[src/rtl/ahb_bus_arbiter.sv]
// AHB arbiter and master mux: priority/round-robin grant with lock and quantum,
// separate address-phase and data-phase owners, responses broadcast to all masters.
module ahb_bus_arbiter #(
  parameter int NUM_MST  = 2,
  parameter int PARK_MST = 0,
  parameter int QUANTUM  = 8,
  parameter int HADDR_W  = 32,
  parameter int HDATA_W  = 32
) (
  input  logic                         clk,
  input  logic                         rst,
  input  logic [NUM_MST-1:0]           mst_hbusreq_i,
  input  logic [NUM_MST-1:0]           mst_priority_i,
  input  logic [2*NUM_MST-1:0]         mst_htrans_i,
  input  logic [NUM_MST-1:0]           mst_hsel_i,
  input  logic [NUM_MST-1:0]           mst_hwrite_i,
  input  logic [NUM_MST-1:0]           mst_hmastlock_i,
  input  logic [HADDR_W*NUM_MST-1:0]   mst_haddr_i,
  input  logic [HDATA_W*NUM_MST-1:0]   mst_hwdata_i,
  input  logic [3*NUM_MST-1:0]         mst_hsize_i,
  input  logic [3*NUM_MST-1:0]         mst_hburst_i,
  input  logic [4*NUM_MST-1:0]         mst_hprot_i,
  output logic [NUM_MST-1:0]           mst_hgrant_o,
  output logic                         mst_hready_o,
  output logic                         mst_hresp_o,
  output logic [HDATA_W-1:0]           mst_hrdata_o,
  output logic                         s_hsel_o,
  output logic [1:0]                   s_htrans_o,
  output logic [HADDR_W-1:0]           s_haddr_o,
  output logic                         s_hwrite_o,
  output logic [2:0]                   s_hsize_o,
  output logic [2:0]                   s_hburst_o,
  output logic [3:0]                   s_hprot_o,
  output logic                         s_hmastlock_o,
  output logic [HDATA_W-1:0]           s_hwdata_o,
  input  logic                         s_hready_i,
  input  logic                         s_hresp_i,
  input  logic [HDATA_W-1:0]           s_hrdata_i,
  output logic [1:0]                   hmaster_o,
  output logic [1:0]                   hmaster_data_o
);

  localparam logic [1:0]         PARK_IDX = 2'(PARK_MST);
  localparam logic [7:0]         QMAX     = 8'(QUANTUM);
  localparam logic [NUM_MST-1:0] PARK_OH  = {{(NUM_MST-1){1'b0}}, 1'b1} << PARK_MST;

  logic [NUM_MST-1:0] grant_q, grant_d;
  logic [1:0]         hmaster_q, hmaster_d;
  logic [1:0]         hmaster_data_q, hmaster_data_d;
  logic [7:0]         qcnt_q, qcnt_d;

  logic [1:0]         gnt_idx, sel_idx, hi_idx, lo_idx;
  logic               hi_found, lo_found;
  logic [NUM_MST-1:0] hm_oh, base, hp, cand;
  logic [1:0]         hm_trans;
  logic               hm_lock, locked, others, q_expired;

  always_comb begin
    gnt_idx  = PARK_IDX;
    hm_oh    = '0;
    hm_trans = 2'b00;
    hm_lock  = 1'b0;
    for (int i = 0; i < NUM_MST; i++) begin
      if (grant_q[i]) gnt_idx = 2'(i);
      if (hmaster_q == 2'(i)) begin
        hm_oh[i] = 1'b1;
        hm_trans = mst_htrans_i[2*i +: 2];
        hm_lock  = mst_hmastlock_i[i];
      end
    end
  end

  // Quantum exclusion is applied before the high-priority restriction.
  assign locked    = hm_lock && (hm_trans != 2'b00);
  assign others    = |(mst_hbusreq_i & ~hm_oh);
  assign q_expired = (qcnt_q == QMAX) && others;
  assign base      = q_expired ? (mst_hbusreq_i & ~hm_oh) : mst_hbusreq_i;
  assign hp        = base & mst_priority_i;
  assign cand      = (|hp) ? hp : base;

  // Round-robin: lowest candidate above hmaster, else lowest candidate overall.
  always_comb begin
    hi_found = 1'b0;
    hi_idx   = 2'd0;
    lo_found = 1'b0;
    lo_idx   = 2'd0;
    for (int i = NUM_MST - 1; i >= 0; i--) begin
      if (cand[i]) begin
        lo_found = 1'b1;
        lo_idx   = 2'(i);
        if (2'(i) > hmaster_q) begin
          hi_found = 1'b1;
          hi_idx   = 2'(i);
        end
      end
    end
  end

  always_comb begin
    grant_d = '0;
    if (locked)        sel_idx = hmaster_q;
    else if (hi_found) sel_idx = hi_idx;
    else if (lo_found) sel_idx = lo_idx;
    else               sel_idx = PARK_IDX;
    for (int i = 0; i < NUM_MST; i++) grant_d[i] = (sel_idx == 2'(i));
  end

  always_comb begin
    hmaster_d      = hmaster_q;
    hmaster_data_d = hmaster_data_q;
    qcnt_d         = qcnt_q;
    if (s_hready_i) begin
      hmaster_d      = gnt_idx;
      hmaster_data_d = hmaster_q;
      if (gnt_idx != hmaster_q)               qcnt_d = 8'd0;
      else if (hm_trans[1] && qcnt_q != QMAX) qcnt_d = qcnt_q + 8'd1;
    end
  end

  always_ff @(posedge clk) begin
    if (rst) begin
      grant_q        <= PARK_OH;
      hmaster_q      <= PARK_IDX;
      hmaster_data_q <= PARK_IDX;
      qcnt_q         <= 8'd0;
    end else begin
      grant_q        <= grant_d;
      hmaster_q      <= hmaster_d;
      hmaster_data_q <= hmaster_data_d;
      qcnt_q         <= qcnt_d;
    end
  end

  always_comb begin
    s_hsel_o      = mst_hsel_i[0];
    s_htrans_o    = mst_htrans_i[1:0];
    s_haddr_o     = mst_haddr_i[HADDR_W-1:0];
    s_hwrite_o    = mst_hwrite_i[0];
    s_hsize_o     = mst_hsize_i[2:0];
    s_hburst_o    = mst_hburst_i[2:0];
    s_hprot_o     = mst_hprot_i[3:0];
    s_hmastlock_o = mst_hmastlock_i[0];
    s_hwdata_o    = mst_hwdata_i[HDATA_W-1:0];
    for (int i = 0; i < NUM_MST; i++) begin
      if (hmaster_q == 2'(i)) begin
        s_hsel_o      = mst_hsel_i[i];
        s_htrans_o    = mst_htrans_i[2*i +: 2];
        s_haddr_o     = mst_haddr_i[HADDR_W*i +: HADDR_W];
        s_hwrite_o    = mst_hwrite_i[i];
        s_hsize_o     = mst_hsize_i[3*i +: 3];
        s_hburst_o    = mst_hburst_i[3*i +: 3];
        s_hprot_o     = mst_hprot_i[4*i +: 4];
        s_hmastlock_o = mst_hmastlock_i[i];
      end
      if (hmaster_data_q == 2'(i)) s_hwdata_o = mst_hwdata_i[HDATA_W*i +: HDATA_W];
    end
  end

  assign mst_hgrant_o   = grant_q;
  assign mst_hready_o   = s_hready_i;
  assign mst_hresp_o    = s_hresp_i;
  assign mst_hrdata_o   = s_hrdata_i;
  assign hmaster_o      = hmaster_q;
  assign hmaster_data_o = hmaster_data_q;

endmodule

[config.mk]
export PLATFORM = asap7
export DESIGN_NAME = ahb_bus_arbiter
export DESIGN_NICKNAME = d
export VERILOG_FILES = /design/src/rtl/ahb_bus_arbiter.sv
export SDC_FILE = /design/constraint.sdc
export NUM_CORES = 1
export LEC_CHECK = 0
export BUFFER_PORTS_ARGS = -buffer_cell BUFx2_ASAP7_75t_R
export CORE_ASPECT_RATIO = 0.75
export CORE_MARGIN = 1
export CORE_UTILIZATION = 30
export CORNER = TC
export DETAILED_ROUTE_END_ITERATION = 10
export PLACE_DENSITY = 0.8
export SLEW_MARGIN = 5
export SYNTH_ARGS = -nofsm -noshare
export SYNTH_HDL_FRONTEND = slang
export SYNTH_SLANG_ARGS = --single-unit
[constraint.sdc]
# times in ps, capacitances in fF
create_clock -name clk -period 260 [get_ports clk]
set_clock_uncertainty 20 [all_clocks]
set_input_delay 13 -clock clk [delete_from_list [all_inputs] [get_ports clk]]
set_output_delay 13 -clock clk [all_outputs]
set_load 2 [all_outputs]
==> results of run 1 <==
## kinds of logic after synthesis
group | share of synthesized area
and+or+nand+nor | 0.327
DFF | 0.126
other | 0.00158
xor gates and xnor gates | 0.0116
buffers and inverters | 0.162
AOI/OAI and AO/OA | 0.372
## cell usage in the layout (no fill, tap or decap), types with 2 or more instances in the layout
cell,netlist,routed
OA211x2,6,6
OR5x1,2,2
AO21x1,82,82
BUFx4,0,3
AOI21x1,3,3
BUFx12f,0,2
AND2x4,0,7
NAND2x1,5,5
BUFx6f,0,8
AND2x2,81,74
OA21x2,7,7
DFFHQNx1,12,11
OR3x1,2,2
OR2x4,2,2
BUFx3,0,38
OAI21x1,4,4
AOI211x1,3,3
BUFx2,54,232
INVx1,10,10
TIELOx1,1,2
## through the flow
step	hold WS, ps	instances	util
finish	1.75	579	0.541
global route	2.25	579	0.541
CTS	1.58	580	0.532
detailed placement	6.04	559	0.503
global placement	6.04	559	0.503
floorplan	-10.1	289	-
## sequential cells by signal (all words and copies together), names as in the netlist
signal / cells
qcnt_q: 8
hmaster_o: 1
hmaster_data_o: 1
mst_hgrant_o: 2
## worst max-delay path: stages, from the launching register on
cell	delay [ps]
DFFHQNx2	75
BUFx6f	27
INVx5	9
BUFx6f	16
AOI21x1	13
BUFx6f	22
INVx6	9
BUFx6f	17
## routing by layer
metal,global-route usage,vias to the layer above,share of wire
M4,0.0758,162,0.21
M7,0,-,0
M2,0.174,1594,0.29
M6,0.0202,2,0.019
M3,0.164,349,0.38
M1,-,1390,-
M5,0.0528,34,0.099
## worst paths after layout
path | start | to
worst max-delay path | hmaster_o[0] | s_htrans_o[1]
worst min-delay path | mst_htrans_i[2] | mst_hgrant_o[1]
worst max register to register | hmaster_o[0] | qcnt_q[5]
worst min register to register | qcnt_q[7] | qcnt_q[7]
## cell type report
cell class / count / area (µm²)
fill: 439 / 41.2
timing repair buffer: 280 / 21.9
multi-input combinational: 209 / 20.1
sequential: 12 / 3.51
tap: 60 / 1.75
inverter: 12 / 0.656
clock buffer: 4 / 0.423
tie: 2 / 0.0875
## power by group
part           switching, mW  internal (mW)
clock network         0.0193         0.0278
registers            0.00150         0.0571
logic                 0.0859          0.131
total                  0.107          0.216
## synthesized netlist by cell type, drive strengths merged, types with 4 or more instances
master  number  area [µm²]
AO21        82        7.17
AND2        81        7.09
BUF         54        3.94
DFFHQN      12        3.50
INV         12       0.554
OA21         7       0.714
OA211        6       0.700
NAND2        5       0.437
OAI21        4       0.467
## repair_timing
item / CTS / global route
setup buffers: 6 / 0
gates cloned: 2 / 0
hold buffers: 9 / 0
resized for setup: 24 / 39
setup endpoints to repair: 49 / 67
pin swaps: 4 / 8
endpoints found under the hold margin: 7 / 0
==> impl_metrics.tcl, run 1 <==
set metrics [dict create \
    grt_overflow 0 \
    place_area_um2 45.1 \
    die_area_um2 135 \
    r2r_cells 7 \
    layout_min_cycle_time_ps 274 \
    critPathKind "reg2out" \
    finalPower_mw 0.323 \
    relSlewSlack 0.856 \
    clkSinkCount 12 \
    grt_pass1_vias 3616 \
    drt_pass1_iterations 2 \
    timing.final.ws_setup_ps -14.1 \
    globalRouteTotalUtil 0.0960 \
    rrSetupSlack_ps -14 \
    final_antenna_net_count 0 \
    die_h_um 10.3 \
    whs_path_depth 4 \
    wl_m4_um 244 \
    p_per_area_nw_per_um2 6660 \
    final_nets 718 \
    drc 0 \
    syn2layout_area_growth_pct 74.7 \
    core_um2 89.7 \
    cts_inserted_buffers 3 \
    grt_start_max_net_pins 38 \
    clk-insertion-delay-late_ps 49 \
    path_clk_slew_ps 17 \
    tightest_slew_ps 46.0 \
    status "finished, violations left" \
    final-setup-viol-count 56 \
    cts_tree "done" \
    critPathLaunchType "flop" \
    io-pin-count 317 \
    hold_violations 0 \
    stdcell_area_um2 48.5 \
    hpwlAfterDp_um 953 \
    synth_seq_area_share 0.126 \
    wl_per_cell_um 1.96 \
    finalCritPeriodShare 1.05 \
    hold_class "in2reg" \
    clockBufferDepth 2 \
    ys.flop_type "DFFHQNx1" \
    port_buffers 248 \
    gp_congestion 0.582 \
    routed-via-count 3531 \
    num_antenna_cells 0 \
    die_w_um 13.1 \
    ys_warn_count 1 \
    synth_area_um2 27.7 \
    synth-seq-cells 12 \
    synth-async-reset-ratio 0 \
    rsz0062_at_grt "yes" \
    dpl_worst_slack_ps 2.14 \
    endpoint_kind "output port" \
    grt_pass1_wl_um 1710 \
    syn_inst 288 \
    finalSetupTns_ps -359 \
    required_ps 227 \
    wl_m2_um 330 \
    final_max_slew_viol_count 0 \
    route.m3.wl_um 426 \
    via_per_inst 6.10 \
    drtIter0Drc 29 \
    core.rowCount 30 \
    initial_utilization 0.309 \
    fmax_mhz 3650 \
    peakVddDrop_uv 2330 \
    htreeDepth 1 \
    root_buffer "BUFx4" \
    drive_gt1_frac 0.751 \
    arrival_ps 241 \
    violations "negative setup slack" \
    crit_fanout 6 \
    p_leak_nw 45.3 \
    syn_area_per_cell_um2 0.0963 \
    maxCapViolCount 0 \
    synth_cell_types 28 \
    wirelength_um 1140 \
]
(Power assumes the default switching activity.)
==> inputs of run 2 (changes only) <==
--- a/config.mk
+++ b/config.mk
@@ -11,6 +11,7 @@
 export CORE_UTILIZATION = 30
 export CORNER = TC
 export DETAILED_ROUTE_END_ITERATION = 10
+export GPL_TIMING_DRIVEN = 0
 export PLACE_DENSITY = 0.8
 export SLEW_MARGIN = 5
 export SYNTH_ARGS = -nofsm -noshare
==> impl_metrics.tcl, run 2 (synthesis results as in run 1) <==
set metrics [dict create \
    top_register "qcnt_q" \
    die_h_um 10.3 \
    layout_commonest_cell "BUFx2" \
    num_antenna_cells 0 \
    crit_buf_inv 3 \
    wl_m2_um 363 \
    final_nets 795 \
    drtIter0Drc 47 \
    wl_per_cell_um 1.96 \
    final-setup-viol-count 51 \
    htreeDepth 1 \
    die_area_um2 135 \
    placed_cells 629 \
    grt_pass1_wl_um 1920 \
    timing.final.ws_setup_ps -12.6 \
    cts_tree "done" \
    wl_m4_um 269 \
    critPathTopFamily "buffers and inverters" \
    critPathKind "reg2out" \
    hpwlAfterDp_um 1100 \
    violations "negative setup slack" \
    fmax_mhz 3670 \
    path_clk_slew_ps 16 \
    status "finished, violations left" \
    initial_utilization 0.309 \
    clkSinkCount 12 \
    final_antenna_net_count 0 \
    hold_class "in2reg" \
    route.m3.wl_um 496 \
    clk-insertion-delay-late_ps 48 \
    layout_min_cycle_time_ps 273 \
    syn2layout_area_growth_pct 102 \
    maxCapViolCount 0 \
    io-pin-count 317 \
    finalSetupTns_ps -473 \
    crit_fanout 8 \
    relSlewSlack 0.821 \
    via_per_inst 5.98 \
    port_buffers 280 \
    p_leak_nw 55.2 \
    final_cells 655 \
    routed-via-count 3920 \
    final_cell_mix "BUFx2, AO21x1, AND2x2" \
    slowest_stage "DFFHQNx2" \
    drt_pass1_iterations 4 \
    crit_chain "BUFx6f > BUFx6f > AND2x2 > AO21x1 > BUFx3" \
    root_buffer "BUFx4" \
    peakVddDrop_uv 2640 \
    die_w_um 13.1 \
    hold_violations 0 \
    gp_congestion 0.613 \
    grt_pass1_vias 4035 \
    dpl_worst_slack_ps -10.3 \
    core_um2 89.7 \
    required_ps 227 \
    cpMostUsedCell "BUFx6f" \
    p_per_area_nw_per_um2 6330 \
    clockBufferDepth 2 \
    drive_gt1_frac 0.787 \
    final_max_slew_viol_count 0 \
    grt_overflow 0 \
    endpoint_kind "output port" \
    core.rowCount 30 \
    final_core_util 0.627 \
    wirelength_um 1280 \
    place_area_um2 50.0 \
    globalRouteTotalUtil 0.109 \
    stdcell_area_um2 56.2 \
    max_stage_delay_ps 70 \
    finalCritPeriodShare 1.05 \
    tightest_slew_ps 57.4 \
    arrival_ps 240 \
    drc 0 \
    largest_reg_flops 8 \
    cts_inserted_buffers 3 \
    grt_start_max_net_pins 13 \
    critPathLaunchType "flop" \
    rsz0062_at_grt "yes" \
]
[run 2: per-layer routing]
metal,vias to the layer above,share of wire,track usage
M1,1546,-,-
M2,1765,0.28,0.196
M3,424,0.39,0.193
M4,185,0.21,0.0803
M5,0,0.12,0.0736
M6,0,0,0
M7,-,0,0
[run 2: path summary, 6_finish.rpt]
path,startpoint,endpoint,slack [ps],depth (start not counted)
hold reg to reg,qcnt_q[7],qcnt_q[7],52,2
setup reg to reg,hmaster_o[0],qcnt_q[7],-10,6
hold / removal,mst_priority_i[1],mst_hgrant_o[1],0.6,4
setup / recovery,hmaster_o[0],s_haddr_o[29],-13,5
[run 2: layout make-up]
class	count	area, µm²
fill	479	33.5
timing repair buffer	303	23.5
multi-input combinational	210	20.8
buffer	53	5.64
sequential	12	3.51
tap	60	1.75
inverter	12	0.627
clock buffer	3	0.306
tie	2	0.0875
[run 2: worst min-delay path, delay by kind of cell]
family / cells / cell delay (ps)
AO/OA/AOI/OAI: 1 / 25
AND/OR/NAND/NOR: 2 / 27
buffers and inverters: 1 / 17
[run 2: power by group]
| part | switching, mW | internal (mW) | total, mW |
|---|---|---|---|
| logic | 0.0979 | 0.160 | 0.258 |
| clock network | 0.0177 | 0.0208 | 0.0385 |
| registers | 0.00249 | 0.0572 | 0.0597 |
| total | 0.118 | 0.238 | 0.356 |
[run 2: per-stage QoR]
stage / power [mW] / hold slack (ps)
3_3_place_gp: 0.280 / 12.1
3_5_place_dp: 0.282 / 14.0
2_1_floorplan: 0.184 / -10.1
6_report: 0.356 / 0.636
4_1_cts: 0.352 / 0.659
5_1_grt: 0.369 / 1.76
[run 2: repair_timing]
action / 4_1_cts / 5_1_grt
gates resized for setup: 111 / 16
setup buffers: 7 / 4
gates cloned: 4 / 2
setup endpoints to repair: 77 / 83
hold buffers: 7 / 0
hold endpoints to repair: 7 / 0
pin swaps: 12 / 10
==> inputs of run 3 (changes only) <==
--- a/config.mk
+++ b/config.mk
@@ -6,6 +6,7 @@
 export NUM_CORES = 1
 export LEC_CHECK = 0
 export BUFFER_PORTS_ARGS = -buffer_cell BUFx2_ASAP7_75t_R
+export CAP_MARGIN = 30
 export CORE_ASPECT_RATIO = 0.75
 export CORE_MARGIN = 1
 export CORE_UTILIZATION = 30
==> constraint.sdc (replaced) <==
# times in ps, capacitances in fF
create_clock -name clk -period 260 [get_ports clk]
set_clock_uncertainty 20 [all_clocks]
set_input_delay 13 -clock clk [delete_from_list [all_inputs] [get_ports clk]]
set_output_delay 13 -clock clk [all_outputs]
set_load 10 [all_outputs]
==> impl_metrics.tcl, run 3 (synthesis results as in run 1) <==
set metrics [dict create \
    status "finished, violations left" \
    violations "negative setup slack" \
    grt_pass1_vias 4166 \
    wl_per_cell_um 2.15 \
    num_antenna_cells 0 \
    clk-insertion-delay-late_ps 49 \
    use_m2 0.211 \
    max_stage_delay_ps 65 \
    grt_pass1_wl_um 2070 \
    layout_commonest_cell "BUFx2" \
    grt_start_max_net_pins 11 \
    peakVddDrop_uv 4080 \
    drt_pass1_iterations 4 \
    crit_fanout 10 \
    die_area_um2 135 \
    maxCapViolCount 0 \
    root_buffer "BUFx4" \
    crit_chain "BUFx6f > BUFx12f > AND2x2 > AO21x1 > BUFx6f" \
    cts_tree "done" \
    final_nets 794 \
    finalSetupTns_ps -751 \
    hold_violations 0 \
    die_h_um 10.3 \
    port_buffers 280 \
    htreeDepth 1 \
    cpMostUsedCell "BUFx6f" \
    arrival_ps 246 \
    final_max_slew_viol_count 0 \
    slowest_stage "DFFHQNx2" \
    final_antenna_net_count 0 \
    p_per_area_nw_per_um2 8890 \
    top_register "qcnt_q" \
    grt_util_m4 0.0770 \
    cts_inserted_buffers 3 \
    final_cell_mix "BUFx2, BUFx6f, AO21x1" \
    routed-via-count 4030 \
    wl_m2_um 397 \
    route.m3.wl_um 585 \
    gp_congestion 0.613 \
    grt_overflow 0 \
    fmax_mhz 3580 \
    drive_gt1_frac 0.788 \
    via_per_inst 6.16 \
    initial_utilization 0.309 \
    core_um2 89.7 \
    finalCritPeriodShare 1.07 \
    path_clk_slew_ps 17 \
    hpwlAfterDp_um 1100 \
    syn2layout_area_growth_pct 120 \
    final_core_util 0.681 \
    drc 0 \
    hold_class "in2reg" \
    timing.final.ws_setup_ps -19.2 \
    core.rowCount 30 \
    io-pin-count 317 \
    globalRouteTotalUtil 0.119 \
    critPathLaunchType "flop" \
    clkSinkCount 12 \
    p_leak_nw 64.3 \
    critPathKind "reg2out" \
    relSlewSlack 0.821 \
    busiest_layer "M3" \
    tightest_slew_ps 57.4 \
    wirelength_um 1410 \
    clockBufferDepth 2 \
    endpoint_kind "output port" \
    final-setup-viol-count 84 \
    dpl_worst_slack_ps -13.2 \
    die_w_um 13.1 \
    layout_min_cycle_time_ps 279 \
    largest_reg_flops 8 \
    rsz0062_at_grt "yes" \
    required_ps 227 \
    wl_m4_um 263 \
    drtIter0Drc 67 \
    grt_use_m3 0.224 \
]
-- run 3: cell count changes in the layout (fill, tap and decap cells not counted), moves of 3 or more --
cell | previous run | this run
BUFx6f | 13 | 89
BUFx3 | 52 | 10
BUFx2 | 281 | 247
AND2x2 | 67 | 64
AND2x4 | 14 | 17
-- run 3: area by class of cell --
type | instances | area (µm²)
Sequential cell | 12 | 3.51
Tap cell | 60 | 1.75
Inverter | 12 | 0.598
Fill cell | 427 | 28.6
Timing Repair Buffer | 303 | 28.5
Buffer | 53 | 5.55
Clock buffer | 3 | 0.306
Multi-Input combinational cell | 209 | 20.7
Tie cell | 2 | 0.0875
-- run 3: worst max-delay path, delay by kind of cell, from the launching register on --
| kind | cells | cell delay, ps |
|---|---|---|
| buffers and inverters | 3 | 80 |
| AND/OR/NAND/NOR | 1 | 22 |
| flip-flops | 1 | 65 |
| AO/OA/AOI/OAI | 1 | 26 |
-- run 3: stage by stage --
step,instances,hold WS [ps],power (mW),instance area (µm²)
after floorplan,289,-10.1,0.321,27.8
after global placement,629,12.1,0.418,50.0
after detailed placement,629,14.0,0.419,50.0
after CTS,651,0.659,0.538,60.5
after global routing,654,1.74,0.555,61.0
final,654,0.955,0.543,61.0
-- run 3: final timing paths --
check / from / end / slack [ps] / cells after the start
min reg2reg: qcnt_q[7] / qcnt_q[7] / 52 / 2
max: hmaster_o[0] / s_haddr_o[17] / -19 / 5
min: mst_priority_i[1] / mst_hgrant_o[1] / 1 / 4
max reg2reg: hmaster_o[0] / qcnt_q[1] / -18 / 9
-- run 3: metal layers --
metal	vias up	part of all wire
M6	4	0.0014
M1	1541	-
M2	1856	0.28
M4	183	0.19
M3	444	0.42
M5	2	0.11
M7	-	0
-- run 3: repair_timing --
item / 4_1_cts / 5_1_grt
resized for setup: 307 / 9
endpoints found under the hold margin: 7 / 0
hold buffers: 7 / 0
endpoints found under the setup margin: 80 / 88
pin swaps: 33 / 1
gates cloned: 3 / 1
setup buffers: 10 / 2
-- run 3: power breakdown --
part           leakage (nW)  internal, mW  switching, mW
Sequential             2.70        0.0572        0.00231
Clock                 0.358        0.0208         0.0178
Combinational          61.2         0.201          0.244
